### src/rtl/pd_scan_pkg.sv
// ----------------------------------------------------------------------------
// pd_scan_pkg
// Shared constants and types for the photodiode beam scanner.
//   N_CH        number of photodiode channels handled by the scanner
//   CH_W        width of a channel index
//   FIFO_DEPTH  entries in the optional event FIFO
//   FIFO_PTR_W  width of a FIFO read/write pointer
//   pd_event_t  one note event: channel index plus beam state
//               (on = 1 means beam broken, on = 0 means beam restored)
// ----------------------------------------------------------------------------
package pd_scan_pkg;

    localparam int N_CH       = 8;
    localparam int CH_W       = 3;
    localparam int FIFO_DEPTH = 8;
    localparam int FIFO_PTR_W = 3;

    typedef struct packed {
        logic [CH_W-1:0] ch;
        logic            on;
    } pd_event_t;

endpackage

### src/rtl/pd_debounce.sv
// ----------------------------------------------------------------------------
// pd_debounce
// One photodiode channel: a 2-flop synchroniser followed by a persistence
// counter. The stable output only changes once the synchronised input has
// disagreed with it for DEBOUNCE_CYCLES consecutive cycles.
// Ports:
//   clk     system clock
//   rst_n   asynchronous active-low reset
//   raw     unsynchronised photodiode pin (1 = beam broken)
//   stable  debounced beam state
// ----------------------------------------------------------------------------
module pd_debounce #(
    parameter int DEBOUNCE_CYCLES = 50000
) (
    input  logic clk,
    input  logic rst_n,
    input  logic raw,
    output logic stable
);
    import pd_scan_pkg::*;

    localparam int CNT_W = $clog2(DEBOUNCE_CYCLES + 1);
    // The toggle fires on the edge where the count would reach
    // DEBOUNCE_CYCLES, so the register is compared against one less.
    localparam logic [CNT_W-1:0] LAST_COUNT = CNT_W'(DEBOUNCE_CYCLES - 1);

    logic             sync_1;
    logic             sync_2;
    logic [CNT_W-1:0] cnt;

    // Two-flop synchroniser: the raw pin is asynchronous to clk, so nothing
    // else may look at it before it has passed through both stages.
    always_ff @(posedge clk or negedge rst_n) begin
        if (!rst_n) begin
            sync_1 <= 1'b0;
            sync_2 <= 1'b0;
        end else begin
            sync_1 <= raw;
            sync_2 <= sync_1;
        end
    end

    // Persistence counter. Any cycle where the synchronised input agrees with
    // the accepted state restarts the count, so a glitch shorter than
    // DEBOUNCE_CYCLES can never flip the output.
    always_ff @(posedge clk or negedge rst_n) begin
        if (!rst_n) begin
            cnt    <= '0;
            stable <= 1'b0;
        end else if (sync_2 == stable) begin
            cnt <= '0;
        end else if (cnt == LAST_COUNT) begin
            stable <= ~stable;
            cnt    <= '0;
        end else begin
            cnt <= cnt + 1'b1;
        end
    end

endmodule

### src/rtl/pd_beam_scanner.sv
// ----------------------------------------------------------------------------
// pd_beam_scanner
// Debounces eight photodiode channels and turns every accepted change of beam
// state into a note-on / note-off event delivered over a valid/ready port.
// The lowest-numbered channel whose debounced state differs from what was
// last reported wins each cycle; a change that reverts before it is issued
// cancels itself and produces no event.
//
// Build option:
//   PD_EVENT_FIFO_EN  defined   -> 8-entry first-word-fall-through event FIFO
//                     undefined -> single holding register (default)
//
// Ports:
//   clk_clk        50 MHz system clock
//   reset_reset_n  asynchronous active-low reset
//   pd_raw         unsynchronised photodiode pins, 1 = beam broken
//   enable         1 = generate events, 0 = silently absorb changes
//   pd_stable      debounced beam state per channel
//   evt_valid      an event is presented
//   evt_ready      consumer accepts the presented event
//   evt_ch         channel index of the presented event
//   evt_on         1 = beam broken (note on), 0 = beam restored (note off)
// ----------------------------------------------------------------------------
module pd_beam_scanner #(
    parameter int DEBOUNCE_CYCLES = 50000,
    parameter int N_CH            = 8
) (
    input  logic            clk_clk,
    input  logic            reset_reset_n,
    input  logic [N_CH-1:0] pd_raw,
    input  logic            enable,
    output logic [N_CH-1:0] pd_stable,
    output logic            evt_valid,
    input  logic            evt_ready,
    output logic [2:0]      evt_ch,
    output logic            evt_on
);
    import pd_scan_pkg::*;

    logic [N_CH-1:0] reported;
    logic [N_CH-1:0] pending;
    logic            issue_any;
    logic [CH_W-1:0] issue_ch;
    logic            issue;
    logic            space;
    logic            pop;
    pd_event_t       issue_evt;

    // One debouncer per photodiode channel.
    for (genvar gi = 0; gi < N_CH; gi++) begin : g_ch
        pd_debounce #(
            .DEBOUNCE_CYCLES(DEBOUNCE_CYCLES)
        ) u_debounce (
            .clk   (clk_clk),
            .rst_n (reset_reset_n),
            .raw   (pd_raw[gi]),
            .stable(pd_stable[gi])
        );
    end

    // A channel needs reporting whenever its debounced state differs from the
    // state last handed to the consumer.
    assign pending = pd_stable ^ reported;

    // Priority pick: scanning from the top down lets the lowest pending
    // channel overwrite any higher one, so channel 0 always wins.
    always_comb begin
        issue_any = 1'b0;
        issue_ch  = '0;
        for (int i = N_CH - 1; i >= 0; i--) begin
            if (pending[i]) begin
                issue_any = 1'b1;
                issue_ch  = CH_W'(i);
            end
        end
    end

    assign issue_evt.ch = issue_ch;
    assign issue_evt.on = pd_stable[issue_ch];
    assign pop          = evt_valid & evt_ready;
    assign issue        = enable & issue_any & space;

    // Reported-state register. With events disabled it simply follows the
    // debounced state, so changes made while disabled are absorbed rather
    // than replayed once events are re-enabled.
    always_ff @(posedge clk_clk or negedge reset_reset_n) begin
        if (!reset_reset_n) begin
            reported <= '0;
        end else if (!enable) begin
            reported <= pd_stable;
        end else if (issue) begin
            reported[issue_ch] <= pd_stable[issue_ch];
        end
    end

`ifdef PD_EVENT_FIFO_EN

    localparam logic [FIFO_PTR_W:0] FULL_COUNT = (FIFO_PTR_W + 1)'(FIFO_DEPTH);

    pd_event_t             fifo_mem [FIFO_DEPTH];
    logic [FIFO_PTR_W-1:0] wr_ptr;
    logic [FIFO_PTR_W-1:0] rd_ptr;
    logic [FIFO_PTR_W:0]   count;

    // A full FIFO still takes a new event when the head leaves this cycle.
    assign space     = (count != FULL_COUNT) | pop;
    assign evt_valid = (count != '0);
    assign evt_ch    = fifo_mem[rd_ptr].ch;
    assign evt_on    = fifo_mem[rd_ptr].on;

    // First-word-fall-through storage: the head entry is always on the
    // outputs, and the memory is cleared on reset so evt_ch/evt_on read 0.
    // Pointers wrap on their own because the depth is a power of two.
    always_ff @(posedge clk_clk or negedge reset_reset_n) begin
        if (!reset_reset_n) begin
            for (int i = 0; i < FIFO_DEPTH; i++) begin
                fifo_mem[i] <= '0;
            end
            wr_ptr <= '0;
            rd_ptr <= '0;
            count  <= '0;
        end else begin
            if (issue) begin
                fifo_mem[wr_ptr] <= issue_evt;
                wr_ptr           <= wr_ptr + 1'b1;
            end
            if (pop) begin
                rd_ptr <= rd_ptr + 1'b1;
            end
            case ({issue, pop})
                2'b10:   count <= count + 1'b1;
                2'b01:   count <= count - 1'b1;
                default: count <= count;
            endcase
        end
    end

`else

    // The holding register has room when empty or when its event is
    // leaving this very cycle.
    assign space = ~evt_valid | evt_ready;

    // Single holding register. A new event always takes priority over
    // clearing, which is what lets a pop and a push share one cycle.
    always_ff @(posedge clk_clk or negedge reset_reset_n) begin
        if (!reset_reset_n) begin
            evt_valid <= 1'b0;
            evt_ch    <= '0;
            evt_on    <= 1'b0;
        end else if (issue) begin
            evt_valid <= 1'b1;
            evt_ch    <= issue_evt.ch;
            evt_on    <= issue_evt.on;
        end else if (pop) begin
            evt_valid <= 1'b0;
        end
    end

`endif

endmodule

### config.mk
export PLATFORM = ihp-sg13g2
export DESIGN_NAME = pd_beam_scanner
export DESIGN_NICKNAME = d
export VERILOG_FILES = /design/src/rtl/pd_scan_pkg.sv /design/src/rtl/pd_debounce.sv /design/src/rtl/pd_beam_scanner.sv
export SDC_FILE = /design/constraint.sdc
export NUM_CORES = 1
export LEC_CHECK = 0
export BUFFER_PORTS_ARGS = -buffer_cell sg13g2_buf_1
export CORE_ASPECT_RATIO = 0.7
export CORE_UTILIZATION = 50
export DETAILED_ROUTE_END_ITERATION = 10
export PLACE_DENSITY = 0.78
export SLEW_MARGIN = 10
export SYNTH_ARGS = -nofsm -noshare
export SYNTH_HDL_FRONTEND = slang
export SYNTH_SLANG_ARGS = --single-unit
### constraint.sdc
create_clock -name clk_clk -period 1.7 [get_ports clk_clk]
set_input_delay 0.17 -clock clk_clk [delete_from_list [all_inputs] [get_ports clk_clk]]
set_output_delay 0.17 -clock clk_clk [all_outputs]
set_load 0.01 [all_outputs]
==> results of run 1 <==
==> state kept, by name, indices dropped and copies added, names as in the netlist <==
signal and count:
g_ch.u_debounce.sync_1 8, evt_valid 1, g_ch.u_debounce.stable 8, g_ch.u_debounce.cnt 128, evt_on 1, reported 8
g_ch.u_debounce.sync_2 8, evt_ch 3
==> report_power, final <==
group	internal (mW)	switching (mW)	total (mW)
registers	5.32	0.0399	5.36
logic	0.0622	0.110	0.172
clock network	2.80	1.26	4.06
total	8.18	1.41	9.60
==> what timing repair did <==
item	CTS	global route
gates resized for setup	0	0
hold endpoints to repair	8	0
endpoints found under the setup margin	0	6
setup buffers	0	2
hold buffers	8	0
==> final timing paths <==
check / startpoint / end / depth (start not counted)
setup / recovery: g_ch[5].u_debounce.stable$_DFFE_PN0P_ / reported[6]$_DFFE_PN0P_ / 7
hold / removal: evt_ready / evt_valid$_DFFE_PN0P_ / 3
setup reg to reg: g_ch[5].u_debounce.stable$_DFFE_PN0P_ / reported[6]$_DFFE_PN0P_ / 7
hold reg to reg: g_ch[0].u_debounce.sync_1$_DFF_PN0_ / g_ch[0].u_debounce.sync_2$_DFF_PN0_ / 0
max in group asynchronous: reset_reset_n / g_ch[4].u_debounce.cnt[15]$_DFF_PN0_ / 4
min in group asynchronous: reset_reset_n / g_ch[2].u_debounce.cnt[0]$_DFF_PN0_ / 2
==> stage by stage <==
step | hold WS, ns | util (%) | std cells
finish | 0.0636 | 58.8 | 875
global route | 0.0547 | 58.8 | 875
CTS | 0.0425 | 58.8 | 873
detailed placement | 0.184 | 52.7 | 811
global placement | 0.186 | 52.7 | 811
floorplan | 0.184 | - | 774
==> routing by layer <==
layer / vias up / track usage (%) / routed length (µm)
Metal1: 2867 / - / -
Metal2: 2480 / 16.2 / 10800
Metal3: 70 / 11.7 / 9680
Metal4: 2 / 0.0312 / 300
Metal5: - / 0 / 13
==> cells by family after synthesis <==
group,Yosys count,synth area share [%]
AO/OA/AOI/OAI,29,2.11
AND/OR/NAND/NOR,374,22.4
buffers and inverters,56,2.99
XOR/XNOR,140,14.3
multiplexers,10,1.28
flip-flops,165,56.9
==> worst max-delay path: stages (launching register included) <==
cell	delay, ns
dfrbpq_1	0.26
xor2_1	0.26
nor4_2	0.10
a21oi_2	0.10
buf_1	0.18
nand3b_1	0.21
or2_1	0.20
o21ai_1	0.10
==> cell usage in the layout, fill, tap and decap left out, types with 10 or more instances in the layout <==
cell,instances
xnor2_1,62
dfrbpq_1,165
nand4_1,32
inv_1,23
xor2_1,78
buf_1,74
nand2b_1,11
nor4_1,16
nand2_1,67
mux2_1,10
nor3_1,14
and2_1,34
buf_8,33
o21ai_1,21
nand3_1,29
buf_16,16
nor2_1,152
==> final cells by class <==
type / instances / area [µm²]
timing repair buffer: 85 / 695
clock inverter: 5 / 27.2
multi-input combinational: 553 / 5690
fill: 1350 / 11300
inverter: 18 / 98.0
sequential: 165 / 8080
clock buffer: 49 / 1500
==> impl_metrics.py, run 1 <==
metrics = {
    "cts": {
        "cts.path.max_buffers": 3,
        "cts_buffers": 49,
        "cts_tree": "done",
        "insertion_delay_ns": 0.37,
        "cts_sinks": 165,
        "htreeDepth": 5,
        "clock-root-buffer": "buf_8",
        "clk_pin_slew_worst_paths_ns": 0.03,
    },
    "synth": {
        "synthFlopType": "dfrbpq_1",
        "synth_area_leaders": "dfrbpq_1 (57%), xor2_1 (8.0%), nor2_1 (7.8%), xnor2_1 (6.3%), nand2_1 (3.4%)",
        "netlist.area_leader.share_pct": 56.9,
        "synth.avg_cell_area_um2": 18.3,
        "synth_top_cell_by_area": "dfrbpq_1",
        "yosys_register_bits": 165,
        "syn_inst": 774,
        "synth_cell_types": 26,
        "synth_warnings": 1,
        "synth_area_mm2": 0.0142,
        "synth_common_cells": "dfrbpq_1 (165), nor2_1 (152), xor2_1 (78)",
        "ys_seq_area_share_pct": 56.9,
        "synth.most_common_cell": "dfrbpq_1",
        "syn_nets": 786,
    },
    "grt": {
        "grt_max_degree": 17,
        "grt_pass1_wl_um": 34800,
        "antenna_found_initial": 0,
        "grt_usage_pct": 6.88,
        "grt_pass1_vias": 5778,
        "gr-total-overflow": 0,
    },
    "worst_setup_path": {
        "ff2ff_setup_slack_ns": 0.15,
        "arrival_ns": 1.78,
        "required_ns": 1.93,
        "endpoint_kind": "register",
        "cp-start-kind": "register",
        "path_max_fanout": 7,
        "critPathKind": "register to register",
    },
    "timing": {
        "max_freq_ghz": 0.644,
        "final.setup.tns_ns": 0,
        "fin_crit_ns": 1.55,
        "fin_ws_ns": 0.148,
        "slew_violations": 0,
        "min_period_over_period_pct": 91.3,
        "hold_violations": 0,
        "skew_ns": 0.00709,
        "rsz0062_at_grt": "no",
        "drv_fanout": 1,
        "slew-limit-headroom_pct": 84.0,
        "setup_viol": 0,
        "worst_slew_pin_slew_ns": 0.401,
    },
    "floorplan": {
        "start_util_pct": 51.9,
        "tap_cells": 0,
        "die_area_mm2": 0.0416,
        "rows": 36,
        "coreArea_mm2": 0.0274,
        "num_io_pins": 25,
        "fp.dieH_um": 176,
        "die_x_um": 236,
    },
    "job": {
        "drv_cap": 0,
    },
    "power_and_ir_drop": {
        "power_leakage_nw": 813,
        "peakVddDrop_uv": 8030,
        "p_total_mw": 9.60,
        "p_per_area_mw_per_mm2": 596,
    },
    "routing": {
        "ant_nets": 0,
        "wl_per_cell_um": 23.7,
        "drt_iter0_markers": 242,
        "vias_per_cell": 6.19,
        "drc": 0,
        "dr.pass1.iters": 4,
        "wirelength_um": 20800,
        "vias": 5419,
    },
    "outcome": {
        "status": "complete, but fails checks",
        "violations": "fanout limit",
    },
    "placement": {
        "place_area_mm2": 0.0144,
        "gp_congestion": 0.470,
        "hpwl_um": 14500,
        "pre_cts_ws_ns": 0.123,
        "portBuffers": 24,
    },
    "cells_and_area": {
        "fin_area_mm2": 0.0161,
        "num_antenna_cells": 0,
        "nets": 884,
        "area_growth_pct": 13.4,
        "drive_gt1_share_pct": 6.29,
    },
    "min_path": {
        "hp-class": "input port to register",
    },
}
Note: power is estimated with default switching activity, not from simulation.
==> inputs of run 2 (changes only) <==
Settings changed: PLACE_DENSITY 0.78 to 0.81, SLEW_MARGIN 10 to 15.
Clock period 1.7 ns to 1.4 ns, I/O delays scaled along.
==> run 2 against run 1 <==
Compared with the run above: final cell count grew 3.5%; the flow still finishes with violations (fanout limit); non-clock buffer count up 31; maximum frequency grew 15%; sequential share of layout area down 0.86 points; global-route usage decreased by 0.16 points; clock power up 21%; routed wire length down 1.5%; register-to-register slack got worse by 0.10 ns; combinational power rose by 24%; sequential cell count is the same; critical endpoint is now reported[5]$_DFFE_PN0P_; critical path depth increased by 1; worst hold slack got worse by 0.044 ns.
==> impl_metrics.py, run 2 (synthesis results as in run 1) <==
metrics = {
    "outcome": {
        "status": "complete, but fails checks",
        "violations": "fanout limit",
    },
    "cts": {
        "cts_tree": "done",
        "clock-root-buffer": "buf_8",
        "cts_sinks": 165,
        "htreeDepth": 5,
        "cts.path.max_buffers": 3,
        "clk_pin_slew_worst_paths_ns": 0.02,
        "insertion_delay_ns": 0.37,
        "cts_buffers": 49,
    },
    "timing": {
        "min_period_over_period_pct": 96.8,
        "hold_violations": 0,
        "max_freq_ghz": 0.738,
        "whs_ns": 0.0199,
        "worst_slew_pin_slew_ns": 0.280,
        "slew_violations": 0,
        "setup_viol": 0,
        "slew-limit-headroom_pct": 88.8,
        "final.setup.tns_ns": 0,
        "rsz0062_at_grt": "yes",
        "fin_crit_ns": 1.35,
        "skew_ns": 0.00639,
        "fin_ws_ns": 0.0454,
        "drv_fanout": 1,
    },
    "routing": {
        "vias_per_cell": 5.97,
        "drt_iter0_markers": 287,
        "wirelength_um": 20500,
        "dr_wl_metal4_um": 473,
        "ant_nets": 0,
        "wl_metal3_um": 9750,
        "dr.pass1.iters": 5,
        "metal2_length_um": 10200,
        "drc": 0,
        "wl_per_cell_um": 22.6,
        "vias": 5408,
    },
    "floorplan": {
        "coreArea_mm2": 0.0274,
        "rows": 36,
        "tap_cells": 0,
        "num_io_pins": 25,
        "die_area_mm2": 0.0416,
        "fp.dieH_um": 176,
        "start_util_pct": 51.9,
        "die_x_um": 236,
    },
    "power_and_ir_drop": {
        "p_per_area_mw_per_mm2": 709,
        "power_leakage_nw": 793,
        "peakVddDrop_uv": 11600,
        "p_total_mw": 11.6,
    },
    "cells_and_area": {
        "drive_gt1_share_pct": 7.84,
        "nFillCells": 1351,
        "num_antenna_cells": 0,
        "nets": 915,
        "largest-register": "g_ch.u_debounce.cnt",
        "stdcell_count": 906,
        "area_growth_pct": 15.4,
        "layout_common_cells": "dfrbpq_1 (164), nor2_1 (149), buf_1 (93), xor2_1 (78), nand2_1 (67)",
        "layout_commonest_cell": "dfrbpq_1",
        "largest_reg_flops": 128,
    },
    "placement": {
        "pre_cts_ws_ns": 0.0440,
        "portBuffers": 24,
        "place_inst": 835,
        "hpwl_um": 14900,
        "gp_congestion": 0.478,
    },
    "grt": {
        "grt_usage_pct": 6.72,
        "grt_max_degree": 17,
        "grt_pass1_vias": 5758,
        "antenna_found_initial": 0,
        "grt_pass1_wl_um": 33900,
        "gr-total-overflow": 0,
    },
    "job": {
        "drv_cap": 0,
    },
    "worst_setup_path": {
        "required_ns": 1.64,
        "path_max_fanout": 6,
        "critPathKind": "register to register",
        "cp-start-kind": "register",
        "arrival_ns": 1.59,
        "endpoint_kind": "register",
    },
    "min_path": {
        "hp-class": "input port to register",
    },
}
## run 2: cell count changes in the layout (fill, tap and decap cells not counted), sizes merged
| cell | change |
|---|---|
| buf | +31 |
## run 2: repair_timing
| item | 4_1_cts | 5_1_grt |
|---|---|---|
| setup buffers | 0 | 9 |
| hold buffers | 8 | 0 |
| setup endpoints to repair | 1 | 14 |
| pin swaps | 2 | 9 |
| hold endpoints to repair | 8 | 0 |
| gates resized for setup | 1 | 7 |
## run 2: worst paths after layout
kind	start	end	slack, ns	cells after the start
min reg2reg	g_ch[1].u_debounce.sync_1$_DFF_PN0_	g_ch[1].u_debounce.sync_2$_DFF_PN0_	0.19	0
min in group asynchronous	reset_reset_n	g_ch[7].u_debounce.cnt[1]$_DFF_PN0_	0.27	2
max	reported[3]$_DFFE_PN0P_	reported[5]$_DFFE_PN0P_	0.05	8
max in group asynchronous	reset_reset_n	g_ch[6].u_debounce.cnt[10]$_DFF_PN0_	0.75	3
min	evt_ready	evt_valid$_DFFE_PN0P_	0.02	3
max reg2reg	reported[3]$_DFFE_PN0P_	reported[5]$_DFFE_PN0P_	0.05	8
## run 2: layer usage
layer / share of wire [%] / global-route usage [%]
Metal2: 50 / 15.2
Metal3: 48 / 11.8
Metal4: 2.3 / 0.135
Metal5: 0 / 0
## run 2: where the power goes
part	total (mW)	switching [mW]	internal (mW)
Clock	4.90	1.50	3.39
Combinational	0.213	0.132	0.0807
Sequential	6.51	0.0483	6.46
Total	11.6	1.68	9.94
## run 2: critical path: stages (launching register included)
cell	delay (ns)
dfrbpq_2	0.20
xor2_1	0.16
buf_2	0.12
nor2_1	0.04
a221oi_1	0.21
o21ai_1	0.17
buf_2	0.15
o21ai_1	0.10
nand3_1	0.09
## run 2: layout make-up
| cell class | instances | area [µm²] | share of cell area [%] |
|---|---|---|---|
| Inverter | 18 | 98.0 | 0.598 |
| Timing Repair Buffer | 116 | 967 | 5.90 |
| Sequential cell | 165 | 8080 | 49.4 |
| Multi-Input combinational cell | 553 | 5700 | 34.8 |
| Clock buffer | 49 | 1500 | 9.18 |
| Clock inverter | 5 | 27.2 | 0.166 |
## run 2: per-stage QoR
step / utilization, % / instance area [µm²]
floorplan: - / 14200
global route: 59.9 / 16400
CTS: 59.5 / 16300
finish: 59.9 / 16400
detailed placement: 53.4 / 14600
global placement: 53.4 / 14600
